[config.mk]
export PLATFORM = asap7
export DESIGN_NAME = serial_mod_detector_flat
export DESIGN_NICKNAME = d
export VERILOG_FILES = /design/src/rtl/serial_mod_detector_if.sv /design/src/rtl/serial_mod_detector.sv /design/src/flat_wrapper.sv
export SDC_FILE = /design/constraint.sdc
export NUM_CORES = 1
export LEC_CHECK = 0
export ABC_AREA = 1
export BUFFER_PORTS_ARGS = -buffer_cell BUFx2_ASAP7_75t_R
export CORE_ASPECT_RATIO = 0.75
export CORE_MARGIN = 2
export CORE_UTILIZATION = 45
export CORNER = TC
export CTS_CLUSTER_DIAMETER = 40
export CTS_CLUSTER_SIZE = 24
export DETAILED_ROUTE_END_ITERATION = 10
export PLACE_DENSITY_LB_ADDON = 0.2
export REMOVE_ABC_BUFFERS = 1
export SYNTH_ARGS = -nofsm -noshare
export SYNTH_HDL_FRONTEND = slang
export SYNTH_SLANG_ARGS = --single-unit
[constraint.sdc]
# times in ps, capacitances in fF
create_clock -name clk -period 248 [get_ports clk]
set_input_delay 24.8 -clock clk [delete_from_list [all_inputs] [get_ports clk]]
set_output_delay 24.8 -clock clk [all_outputs]
set_load 2 [all_outputs]
[src/rtl/serial_mod_detector_if.sv]
// Serial bit-stream bus for serial_mod_detector: input bit stream plus
// registered divisibility flag, remainder and bit count.
interface serial_mod_detector_if #(
  parameter int RW    = 2,
  parameter int CNT_W = 8
);
  // in_valid qualifies a for one cycle; there is no ready, every valid bit is consumed.
  logic             clear;
  logic             lsb_first;
  logic             in_valid;
  logic             a;
  logic             y;
  logic [RW-1:0]    rem;
  logic [CNT_W-1:0] bit_cnt;

  modport master (
    output clear, lsb_first, in_valid, a,
    input  y, rem, bit_cnt
  );

  modport slave (
    input  clear, lsb_first, in_valid, a,
    output y, rem, bit_cnt
  );
endinterface

[src/rtl/serial_mod_detector.sv]
// Serial divisibility detector: tracks value mod MOD one bit per valid cycle,
// MSB-first or LSB-first, with a saturating bit counter.
module serial_mod_detector #(
  parameter int MOD   = 4,
  parameter int RW    = $clog2(MOD),
  parameter int CNT_W = 8
) (
  input  logic                 clk,
  input  logic                 rst,
  serial_mod_detector_if.slave bus
);

  localparam logic [RW:0] MOD_W = (RW+1)'(MOD);

  logic [RW-1:0]    rem_q, rem_d;
  logic [RW-1:0]    pw_q, pw_d;
  logic [CNT_W-1:0] cnt_q, cnt_d;
  logic             y_q, y_d;
  logic             order_q, order_d;

  logic [RW-1:0]    rem_base, pw_base;
  logic [CNT_W-1:0] cnt_base;
  logic             order_base;
  logic [RW:0]      t_msb, t_lsb, t_pw;

  // Operands are below 2*MOD, so one conditional subtract reduces exactly.
  function automatic logic [RW-1:0] sub_mod(input logic [RW:0] t);
    if (t >= MOD_W) return RW'(t - MOD_W);
    else            return RW'(t);
  endfunction

  always_comb begin
    rem_d      = rem_q;
    pw_d       = pw_q;
    cnt_d      = cnt_q;
    y_d        = y_q;
    order_d    = order_q;
    rem_base   = rem_q;
    pw_base    = pw_q;
    cnt_base   = cnt_q;
    order_base = order_q;

    if (bus.clear) begin
      rem_base   = '0;
      pw_base    = RW'(1);
      cnt_base   = '0;
      order_base = bus.lsb_first;
      rem_d      = '0;
      pw_d       = RW'(1);
      cnt_d      = '0;
      y_d        = 1'b0;
      order_d    = bus.lsb_first;
    end

    t_msb = {rem_base, bus.a};
    t_lsb = {1'b0, rem_base} + (bus.a ? {1'b0, pw_base} : '0);
    t_pw  = {pw_base, 1'b0};

    if (bus.in_valid) begin
      if (order_base) begin
        rem_d = sub_mod(t_lsb);
        pw_d  = sub_mod(t_pw);
      end else begin
        rem_d = sub_mod(t_msb);
      end
      cnt_d = (cnt_base == '1) ? cnt_base : cnt_base + CNT_W'(1);
      y_d   = (rem_d == '0);
    end
  end

  always_ff @(posedge clk) begin
    if (!rst) begin
      rem_q   <= '0;
      pw_q    <= RW'(1);
      cnt_q   <= '0;
      y_q     <= 1'b0;
      order_q <= bus.lsb_first;
    end else begin
      rem_q   <= rem_d;
      pw_q    <= pw_d;
      cnt_q   <= cnt_d;
      y_q     <= y_d;
      order_q <= order_d;
    end
  end

  assign bus.y       = y_q;
  assign bus.rem     = rem_q;
  assign bus.bit_cnt = cnt_q;

endmodule
[src/flat_wrapper.sv]
// flat-port wrapper written by rule: the top's interface ports become plain ports
module serial_mod_detector_flat 
#(
  parameter int MOD   = 4,
  parameter int RW    = $clog2(MOD),
  parameter int CNT_W = 8
)
  (clk, rst, bus_clear, bus_lsb_first, bus_in_valid, bus_a, bus_y, bus_rem, bus_bit_cnt);
  serial_mod_detector_if #(.RW(RW), .CNT_W(CNT_W)) bus_i ();
  input  logic clk;
  input  logic rst;
  input wire logic [$bits(bus_i.clear)-1:0] bus_clear;
  input wire logic [$bits(bus_i.lsb_first)-1:0] bus_lsb_first;
  input wire logic [$bits(bus_i.in_valid)-1:0] bus_in_valid;
  input wire logic [$bits(bus_i.a)-1:0] bus_a;
  output wire logic [$bits(bus_i.y)-1:0] bus_y;
  output wire logic [$bits(bus_i.rem)-1:0] bus_rem;
  output wire logic [$bits(bus_i.bit_cnt)-1:0] bus_bit_cnt;
  assign bus_i.clear = bus_clear;
  assign bus_i.lsb_first = bus_lsb_first;
  assign bus_i.in_valid = bus_in_valid;
  assign bus_i.a = bus_a;
  assign bus_y = bus_i.y;
  assign bus_rem = bus_i.rem;
  assign bus_bit_cnt = bus_i.bit_cnt;
  serial_mod_detector #(.MOD(MOD), .RW(RW), .CNT_W(CNT_W)) u_core (.clk(clk), .rst(rst), .bus(bus_i));
endmodule
# After elaboration in Yosys (flattened, before gate mapping)
# Index checks and enable logic that the tools add are counted.
[word_totals] reg_bits=14 input_bits=6 out_inout_bits=11
[op_classes] addsub=5 magnitude_cmp=3 n_eq_ne=1 mux=18 reduce_logical=2
[ops] operator="8-bit two-way mux" n=3
[ops] operator="2-bit two-way mux" n=11
[ops] operator="3-bit greater-or-equal comparator (second input constant)" n=3
[ops] operator="8-bit by 1-bit adder with 8-bit output (second input constant)" n=1
[ops] operator="8-bit equality test (second input constant)" n=1
[ops] operator="2-bit by 1-bit subtractor with 2-bit output (second input constant)" n=3
[ops] operator="1-bit two-way mux" n=4
[ops] operator="2-bit by 2-bit adder with 3-bit output" n=1
[ops] operator="2-bit zero test" n=1
[ops] operator="2-bit nonzero test" n=1

# Logic depth before layout (Yosys ltp)
# Gate-level depths: netlist (run 1).
[depth] depth_word=9 ltp_mapped=8

# Worst setup path before layout (run 1)
# No wires, ideal clock.
[synth_path] path_type="reg-to-reg" startpoint="register u_core.cnt_q[4] (netlist: u_core.bus.bit_cnt[4])" endpoint="register u_core.cnt_q[4] (netlist: u_core.bus.bit_cnt[4])" setup_ps=20.0 arrival_ps=189.3 setup_slack_ps=38.7 path_stages_with_launch=7 period_less_slack_ps=209.3 cell_sequence="DFFHQNx1 INVx3 NAND2x1 NOR2x1 NAND3x2 AOI22x1 NOR2x2"
[synth_between] elab_chain_cells=4
[synth_lines] element="start: declaration" line="serial_mod_detector.sv:17" rtl="logic [CNT_W-1:0] cnt_q, cnt_d;"
[synth_lines] element="start signal: assignment" line="serial_mod_detector.sv:81" rtl="cnt_q <= cnt_d;"
[synth_lines] element="8-bit two-way mux (*)" line="serial_mod_detector.sv:43" rtl="if (bus.clear) begin"
[synth_lines] element="8-bit by 1-bit adder with 8-bit output / 8-bit equality test (equally long branches)" line="serial_mod_detector.sv:66" rtl="cnt_d = (cnt_base == '1) ? cnt_base : cnt_base + CNT_W'(1);"
[synth_lines] element="8-bit two-way mux" line="serial_mod_detector.sv:66"
[synth_lines] element="8-bit two-way mux (*)" line="serial_mod_detector.sv:59" rtl="if (bus.in_valid) begin"
# Mark *: on every way between the ends. The rest lies on a longest branch, timed or not.
# A chain may end at the register's enable or synchronous reset.

# Worst setup path after layout (run 1)
# Ends and elaborated chain as after synthesis.

==> impl_metrics.py, run 1 <==
metrics = {
    "hold_path": {
        "hp-start": "rst",
        "hold_class": "primary input to flop",
    },
    "sta": {
        "grt_setup_unrepaired": "no",
        "hold_viol": 0,
        "finalSetupViolCount": 0,
        "tns_ps": 0,
        "worst_slew_pin_slew_ps": 94.57,
        "fmax_ghz": 4.596,
        "fin_skew_ps": 3.479,
        "min_period_over_period_pct": 87.73,
        "period_needed_ps": 217.6,
        "relSlewSlack_pct": 70.45,
        "drv_slew": 0,
    },
    "run_status": {
        "outcome": "completed",
    },
    "floorplan": {
        "io_pins": 17,
        "initial_utilization_pct": 47.86,
        "die_height_um": 8.829,
        "coreArea_um2": 29.25,
        "rows": 17,
        "die_area_um2": 92.17,
        "die_w_um": 10.44,
    },
    "setup_path": {
        "slowest_delay_ps": 66,
        "critPathLaunch": "u_core.bus.bit_cnt[4]$_SDFF_PN0_",
        "path_max_fanout": 10,
        "start_kind": "flop",
        "r2r-start": "u_core.bus.bit_cnt[4]$_SDFF_PN0_",
        "crit_required_ps": 290,
        "crit_chain": "INVx3 -> NAND2x1 -> NOR2x1 -> NAND3x2 -> AO21x2 -> NOR2x2",
        "worst_setup_path_end_kind": "flop",
        "critPathTopFamily": "simple AND/OR/NAND/NOR gates",
        "crit_slowest_cell": "DFFHQNx1",
        "path_buf_inv": 1,
        "critical_path_class": "flop to flop",
        "arrival_ps": 259,
    },
    "cells_and_area": {
        "diodes": 0,
        "fin_util_pct": 55.83,
        "area_growth_pct": 16.66,
        "final_cell_mix": "BUFx2 (19), DFFHQNx1 (14), INVx1 (12)",
        "nets": 138,
        "layout_commonest_cell": "BUFx2",
        "drive_gt1_share_pct": 42.75,
    },
    "synthesis": {
        "yosysWarnings": 1,
        "synth_area_um2": 14.00,
        "synth.avg_cell_area_um2": 0.1261,
        "ys_types": 30,
        "synthTopCellsByArea": "DFFHQNx1 (29%), NOR2x2 (7.3%), AOI21x1 (6.7%)",
        "yosysTopAreaCellShare_pct": 29.17,
        "synth-seq-cells": 14,
        "yosys.area.top_type": "DFFHQNx1",
        "syn_inst": 111,
        "ys_seq_area_share_pct": 29.17,
    },
    "power": {
        "power_frac_clock_pct": 30.3,
        "p_per_area_nw_per_um2": 8700,
        "switching_share_pct": 29.76,
        "p_sw_uw": 42.28,
        "p_int_uw": 99.78,
        "seqPwrFrac_pct": 50.4,
        "leakage_uw": 0.01421,
        "p_comb_share_pct": 19.3,
        "ir_drop_mv": 1.919,
    },
    "drt": {
        "ant_nets": 0,
        "avgViaCountPerCell": 5.630,
        "drt_iter0_markers": 5,
        "routed-wl-m4_um": 25,
        "drt-wirelength-per-cell_um": 1.485,
        "drt_first_pass_iters": 3,
        "wirelength_um": 245,
        "wl_m3_um": 105,
        "vias": 929,
        "drc_errors": 0,
        "wl_m2_um": 107,
    },
    "clock_network": {
        "cts_hold_buf": 0,
        "cts.sink_count": 14,
        "post-cts-setup-buffers": 0,
        "clk_pin_slew_ps": 28,
        "clockRootBuffer": "BUFx2",
        "cts_resized": 0,
        "tritoncts": "done",
        "cts_buffers": 3,
        "clk_latency_ps": 43,
        "h-tree-depth": 1,
        "cts_buffer_depth": 2,
    },
    "grt": {
        "grt-ovfl-total": 0,
        "grt_pass1_vias": 901,
        "grt_max_degree": 12,
        "grt_pass1_wl_um": 419,
        "grt_use_total_pct": 3.518,
    },
    "placement": {
        "io_buffers": 16,
        "hpwl_um": 204.8,
        "gp_congestion": 0.4981,
    },
    "run": {
        "drv_cap": 0,
    },
}
registers in the layout (all words and copies together) (netlist names):
| register | count |
|---|---|
| u_core.bus.bit_cnt | 8 |
| u_core.bus.rem | 2 |
| u_core.bus.y | 1 |
| u_core.order_q | 1 |
| u_core.pw_q | 2 |
per-layer routing:
metal | GRT usage, % | part of all wire (%) | vias up
M1 | - | - | 397
M2 | 8.647 | 44 | 473
M3 | 5.972 | 43 | 48
M4 | 1.647 | 10 | 11
M5 | 0.8672 | 2.9 | 0
M6 | 0 | 0 | 0
M7 | 0 | 0 | -
through the flow:
step / setup WS, ps / total power (uW) / cell area, um^2 / hold slack, ps / std cells
2_1_floorplan: 38.71 / 92.99 / 13.57 / 27.89 / 108
3_3_place_gp: 23.30 / 102.1 / 15.99 / 53.34 / 161
3_5_place_dp: 18.79 / 102.2 / 15.99 / 52.99 / 161
4_1_cts: 30.47 / 143.3 / 16.33 / 0.5668 / 165
5_1_grt: 23.90 / 146.8 / 16.33 / 0.3092 / 165
6_report: 30.44 / 142.1 / 16.33 / 1.982 / 165
cell type report:
| type | count | area, um^2 |
|---|---|---|
| clock buffer | 4 | 0.3353 |
| timing repair buffer | 19 | 1.429 |
| multi-input combinational | 72 | 8.238 |
| inverter | 22 | 1.254 |
| tap | 34 | 0.9914 |
| fill | 171 | 12.92 |
| sequential | 14 | 4.082 |
power by group through the flow:
stage	Sequential, uW	Clock [uW]	Combinational (uW)
2_1_floorplan	74.2	0	18.8
3_3_place_gp	74.5	0	27.6
3_5_place_dp	74.4	0	27.7
4_1_cts	71.6	43.9	27.8
5_1_grt	71.7	46.1	29.0
6_report	71.6	43.0	27.5
cells in the mapped netlist:
| cell type | n |
|---|---|
| AND3x1 | 2 |
| AND4x2 | 1 |
| INVx5 | 1 |
| NAND3x2 | 1 |
| AND2x4 | 1 |
| NAND3x1 | 4 |
| INVx1 | 12 |
| AOI22x1 | 3 |
| BUFx12f | 1 |
| AOI211x1 | 1 |
| AND4x1 | 1 |
| OA21x2 | 1 |
| NAND2x2 | 2 |
| AOI21x1 | 8 |
| DFFHQNx1 | 14 |
| OR3x1 | 2 |
| INVx3 | 3 |
| BUFx2 | 1 |
| BUFx3 | 1 |
| AO21x2 | 2 |
| NOR2x1 | 6 |
| INVx2 | 4 |
| AO21x1 | 7 |
| AND3x2 | 3 |
| AND2x2 | 4 |
| OAI21x1 | 7 |
| INVx4 | 2 |
| NOR2x2 | 7 |
| OA211x2 | 1 |
| NAND2x1 | 8 |
kinds of logic after synthesis:
family | Yosys count | share of synthesized area, %
simple gates | 42 | 34.58
compound gates | 30 | 24.27
buf+inv | 25 | 11.98
flops | 14 | 29.17
worst paths after layout:
path	to	slack (ps)	cells past startpoint
setup reg to reg	u_core.bus.bit_cnt[4]$_SDFF_PN0_	30	6
hold / removal	u_core.bus.bit_cnt[7]$_SDFF_PN0_	2	2
hold reg to reg	u_core.bus.y$_SDFFE_PN0P_	67	2
setup / recovery	u_core.bus.bit_cnt[4]$_SDFF_PN0_	30	6
Power figures use the tool's default switching activity.
==> inputs of run 2 (changes only) <==
CORE_MARGIN = 1.2   (was 2)
CTS_BUF_LIST = BUFx16f_ASAP7_75t_R   (was default)
==> run 2 against run 1 <==
Flip-flop and latch count unchanged; final cell count is 0.61% lower; via count is 2.0% lower; register-to-register slack about the same; highest routed layer unchanged; worst hold slack improved by 14 ps; clock power rose to 2.7 times the previous value; clock-buffer cell count fell by 1; critical path type unchanged; die area shrank 31%.
==> impl_metrics.py, run 2 (synthesis results as in run 1) <==
metrics = {
    "cells_and_area": {
        "nets": 137,
        "largest_reg_flops": 8,
        "drive_gt1_share_pct": 42.31,
        "final_cell_mix": "BUFx2 (16), DFFHQNx1 (14), INVx1 (12)",
        "diodes": 0,
        "layout_commonest_cell": "BUFx2",
        "fin_area_um2": 16.99,
        "area_growth_pct": 21.35,
    },
    "power": {
        "p_comb_share_pct": 12.8,
        "power_frac_clock_pct": 53.1,
        "ir_drop_mv": 6.388,
        "power.total_uw": 214.5,
        "seqPwrFrac_pct": 34.1,
        "switching_share_pct": 22.60,
        "p_int_uw": 166.0,
        "leakage_uw": 0.01545,
        "p_per_area_nw_per_um2": 12630,
        "p_sw_uw": 48.47,
    },
    "setup_path": {
        "slowest_delay_ps": 61,
        "start_kind": "flop",
        "worst_setup_path_end_kind": "flop",
        "path_max_fanout": 10,
        "arrival_ps": 248,
        "ff2ff_path_depth": 6,
        "ff2ff_setup_slack_ps": 31,
        "critical_path_class": "flop to flop",
        "crit_chain": "INVx3 -> NAND2x1 -> NOR2x1 -> NAND3x2 -> AO21x2 -> NOR2x2",
        "crit_required_ps": 279,
        "crit_slowest_cell": "DFFHQNx1",
    },
    "floorplan": {
        "coreArea_um2": 29.25,
        "io_pins": 17,
        "rows": 17,
        "die_w_um": 8.839,
        "initial_utilization_pct": 47.86,
        "die_area_um2": 63.90,
        "die_height_um": 7.229,
    },
    "clock_network": {
        "cts_hold_buf": 0,
        "tritoncts": "done",
        "h-tree-depth": 1,
        "cts_buffer_depth": 2,
        "cts_buffers": 3,
        "clockRootBuffer": "BUFx16f",
        "clk_latency_ps": 35,
        "cts_resized": 0,
        "post-cts-setup-buffers": 0,
        "cts.sink_count": 14,
        "clk_pin_slew_ps": 9,
    },
    "drt": {
        "wirelength_um": 228,
        "drc_errors": 0,
        "drt-wirelength-per-cell_um": 1.390,
        "vias": 910,
        "avgViaCountPerCell": 5.549,
        "ant_nets": 0,
        "drt_iter0_markers": 5,
        "drt_first_pass_iters": 3,
    },
    "hold_path": {
        "hold_class": "primary input to flop",
        "hold_depth": 2,
    },
    "grt": {
        "grt_pass1_vias": 893,
        "grt_max_degree": 12,
        "grt_use_total_pct": 4.977,
        "grt_pass1_wl_um": 401,
        "grt-ovfl-total": 0,
    },
    "run_status": {
        "outcome": "completed",
    },
    "placement": {
        "gp_congestion": 0.4994,
        "dpl_cell_area_um2": 15.97,
        "hpwl_um": 190.3,
        "io_buffers": 16,
        "dp_slack_ps": 28.50,
    },
    "sta": {
        "fmax_ghz": 4.604,
        "relSlewSlack_pct": 69.52,
        "worst_slew_pin_slew_ps": 97.54,
        "fin_skew_ps": 1.727,
        "tns_ps": 0,
        "grt_setup_unrepaired": "no",
        "hold_viol": 0,
        "drv_slew": 0,
        "period_needed_ps": 217.2,
        "finalSetupViolCount": 0,
        "postLayoutSetupSlackWorst_ps": 30.81,
        "min_period_over_period_pct": 87.58,
        "fin_hold_ws_ps": 16.46,
    },
    "run": {
        "drv_cap": 0,
    },
}
## run 2: cell count changes in the layout (fill, tap and decap cells not counted)
cell     change
BUFx6f       +1
INVx2        +1
BUFx2        -3
BUFx3        -2
BUFx4f       -1
BUFx16f      +3
## run 2: layer usage
metal  wire length [um]  vias up  track usage (%)
M4                   18       11            2.692
M7                    0        -                0
M1                    -      395                -
M3                   89       31            7.862
M2                  110      473            12.40
M5                   10        0            1.540
M6                    0        0                0
## run 2: cell type report
type,count,area [um^2]
Clock inverter,1,0.05832
Timing Repair Buffer,18,1.400
Multi-Input combinational cell,72,8.238
Sequential cell,14,4.082
Clock buffer,3,0.9623
Fill cell,159,12.26
Tap cell,34,0.9914
Inverter,22,1.254
## run 2: worst max-delay path, delay by kind of cell (launching register included)
kind	cells	cell delay, ps
AO/OA/AOI/OAI	1	36
buffers and inverters	1	13
flip-flops	1	61
AND/OR/NAND/NOR	4	100
## run 2: path summary, 6_finish.rpt
kind / endpoint / start
setup / recovery: u_core.bus.bit_cnt[4]$_SDFF_PN0_ / u_core.bus.bit_cnt[4]$_SDFF_PN0_
setup reg to reg: u_core.bus.bit_cnt[4]$_SDFF_PN0_ / u_core.bus.bit_cnt[4]$_SDFF_PN0_
hold / removal: u_core.bus.bit_cnt[7]$_SDFF_PN0_ / rst
hold reg to reg: u_core.bus.y$_SDFFE_PN0P_ / u_core.bus.y$_SDFFE_PN0P_
## run 2: power groups by stage
stage / Sequential [uW] / Combinational, uW / Clock [uW]
after floorplan: 74.2 / 18.8 / 0
after global placement: 74.5 / 27.4 / 0
after detailed placement: 74.5 / 27.5 / 0
after CTS: 73.2 / 27.6 / 115
after global routing: 73.3 / 28.8 / 118
final: 73.2 / 27.4 / 114
## run 2: through the flow
step                      utilization, %  cells
after CTS                          58.08    164
after global routing               58.08    164
final                              58.08    164
after global placement             54.59    160
after floorplan                        -    108
after detailed placement           54.59    160
==> inputs of run 3 (changes only) <==
clock period = 236 ps   (was 248 ps; I/O delays follow)
==> run 3 against run 2 <==
First-iteration DRC count increased to 3.6 times the previous value; global-route usage increased by 0.16 points; clock-buffer cell count unchanged; clock skew decreased by 0.62 ps; via count increased by 2.4%; total power increased by 6.0%; critical path depth unchanged; largest power group unchanged; highest routed layer unchanged.
==> impl_metrics.py, run 3 (synthesis results as in run 1) <==
metrics = {
    "clock_network": {
        "clk_pin_slew_ps": 9,
        "clockRootBuffer": "BUFx16f",
        "post-cts-setup-buffers": 0,
        "cts_buffers": 3,
        "tritoncts": "done",
        "cts.sink_count": 14,
        "cts_hold_buf": 0,
        "clk_latency_ps": 35,
        "cts_resized": 0,
        "h-tree-depth": 1,
        "cts_buffer_depth": 2,
    },
    "floorplan": {
        "die_area_um2": 63.90,
        "initial_utilization_pct": 47.86,
        "die_w_um": 8.839,
        "coreArea_um2": 29.25,
        "rows": 17,
        "io_pins": 17,
        "die_height_um": 7.229,
    },
    "cells_and_area": {
        "largest_reg_flops": 8,
        "fillerInstances": 163,
        "nets": 138,
        "layoutNonFillerInstCount": 165,
        "final_cell_mix": "BUFx2 (16), DFFHQNx1 (14), INVx1 (12)",
        "regArea_um2": 4.082,
        "multiInputGateArea_um2": 8.238,
        "diodes": 0,
        "area_growth_pct": 21.98,
        "fin_util_pct": 58.37,
        "drive_gt1_share_pct": 42.75,
        "layout_commonest_cell": "BUFx2",
    },
    "setup_path": {
        "crit_required_ps": 266,
        "worst_setup_path_end_kind": "flop",
        "start_kind": "flop",
        "arrival_ps": 248,
        "ff2ff_path_depth": 6,
        "path_max_fanout": 10,
        "slowest_delay_ps": 61,
        "r2r-start": "u_core.bus.bit_cnt[4]$_SDFF_PN0_",
        "critical_path_class": "flop to flop",
        "path_buf_inv": 1,
        "crit_slowest_cell": "DFFHQNx1",
        "critPathTopFamily": "simple AND/OR/NAND/NOR gates",
        "reg2reg_to": "u_core.bus.bit_cnt[4]$_SDFF_PN0_",
        "crit_chain": "INVx3 -> NAND2x1 -> NOR2x1 -> NAND3x2 -> AO21x2 -> NOR2x2",
        "ff2ff_setup_slack_ps": 18,
    },
    "grt": {
        "grt_max_degree": 12,
        "grt-ovfl-total": 0,
        "grt_use_total_pct": 5.137,
        "grt_pass1_vias": 955,
        "grt_pass1_wl_um": 417,
    },
    "sta": {
        "postLayoutSetupSlackWorst_ps": 17.95,
        "worst_slew_pin_slew_ps": 102.3,
        "fmax_ghz": 4.586,
        "hold_viol": 0,
        "min_period_over_period_pct": 92.39,
        "tns_ps": 0,
        "finalSetupViolCount": 0,
        "period_needed_ps": 218.0,
        "drv_slew": 0,
        "relSlewSlack_pct": 68.02,
        "grt_setup_unrepaired": "no",
        "fin_skew_ps": 1.108,
    },
    "drt": {
        "drt-wirelength-per-cell_um": 1.442,
        "routed-wl-m4_um": 15,
        "drc_errors": 0,
        "wirelength_um": 238,
        "ant_nets": 0,
        "avgViaCountPerCell": 5.648,
        "wl_m3_um": 99,
        "drt_first_pass_iters": 2,
        "vias": 932,
        "drt_iter0_markers": 18,
        "wl_m2_um": 112,
    },
    "power": {
        "leakage_uw": 0.01556,
        "p_per_area_nw_per_um2": 13310,
        "ir_drop_mv": 6.448,
    },
    "hold_path": {
        "hold_depth": 2,
        "hold_class": "primary input to flop",
        "hp-start": "rst",
        "hold_end": "u_core.bus.bit_cnt[7]$_SDFF_PN0_",
    },
    "placement": {
        "gp_congestion": 0.4958,
        "dpl.cell_count": 161,
        "io_buffers": 16,
        "dp_slack_ps": 18.10,
        "hpwl_um": 196.5,
    },
    "run": {
        "drv_cap": 0,
    },
    "run_status": {
        "outcome": "completed",
    },
}
## run 3: worst max path at each step
| stage | cells past startpoint | to | startpoint | slack, ps |
|---|---|---|---|---|
| floorplan | 6 | u_core.bus.bit_cnt[4]$_SDFF_PN0_ | u_core.bus.bit_cnt[4]$_SDFF_PN0_ | 27 |
| global route | 6 | u_core.bus.bit_cnt[4]$_SDFF_PN0_ | u_core.bus.bit_cnt[4]$_SDFF_PN0_ | 10 |
| CTS | 6 | u_core.bus.bit_cnt[4]$_SDFF_PN0_ | u_core.bus.bit_cnt[4]$_SDFF_PN0_ | 19 |
| global placement | 6 | u_core.bus.bit_cnt[4]$_SDFF_PN0_ | u_core.bus.bit_cnt[4]$_SDFF_PN0_ | 20 |
| finish | 6 | u_core.bus.bit_cnt[4]$_SDFF_PN0_ | u_core.bus.bit_cnt[4]$_SDFF_PN0_ | 18 |
| detailed placement | 6 | u_core.bus.bit_cnt[4]$_SDFF_PN0_ | u_core.bus.bit_cnt[4]$_SDFF_PN0_ | 18 |
## run 3: area by class of cell
cell class              count  share of cell area (%)
clock inverters             1                  0.3416
clock buffers               3                   5.636
well taps                  34                   5.807
repair buffers             19                   8.710
inverters                  22                   7.344
flip-flops and latches     14                   23.91
multi-input cells          72                   48.25
## run 3: stage by stage
step                instance area, um^2  hold WS [ps]  total power, uW
floorplan                         13.57         26.69            97.71
detailed placement                16.05         52.42            107.7
global route                      17.07         16.05            232.1
CTS                               17.07         14.66            227.6
finish                            17.07         15.62            227.3
global placement                  16.05         52.01            107.4
## run 3: metal layers
layer | GRT usage [%] | share of wire (%)
M3 | 9.147 | 42
M7 | 0 | 0
M6 | 0 | 0
M5 | 1.470 | 4.2
M4 | 2.308 | 6.3
M2 | 12.16 | 47
## run 3: power breakdown
group | switching, uW | internal, uW | leakage (uW)
Combinational | 17.9 | 11.6 | 0.0109
Clock | 32.1 | 88.9 | 0.00159
Sequential | 2.53 | 74.3 | 0.00311
Total | 52.5 | 175 | 0.0156
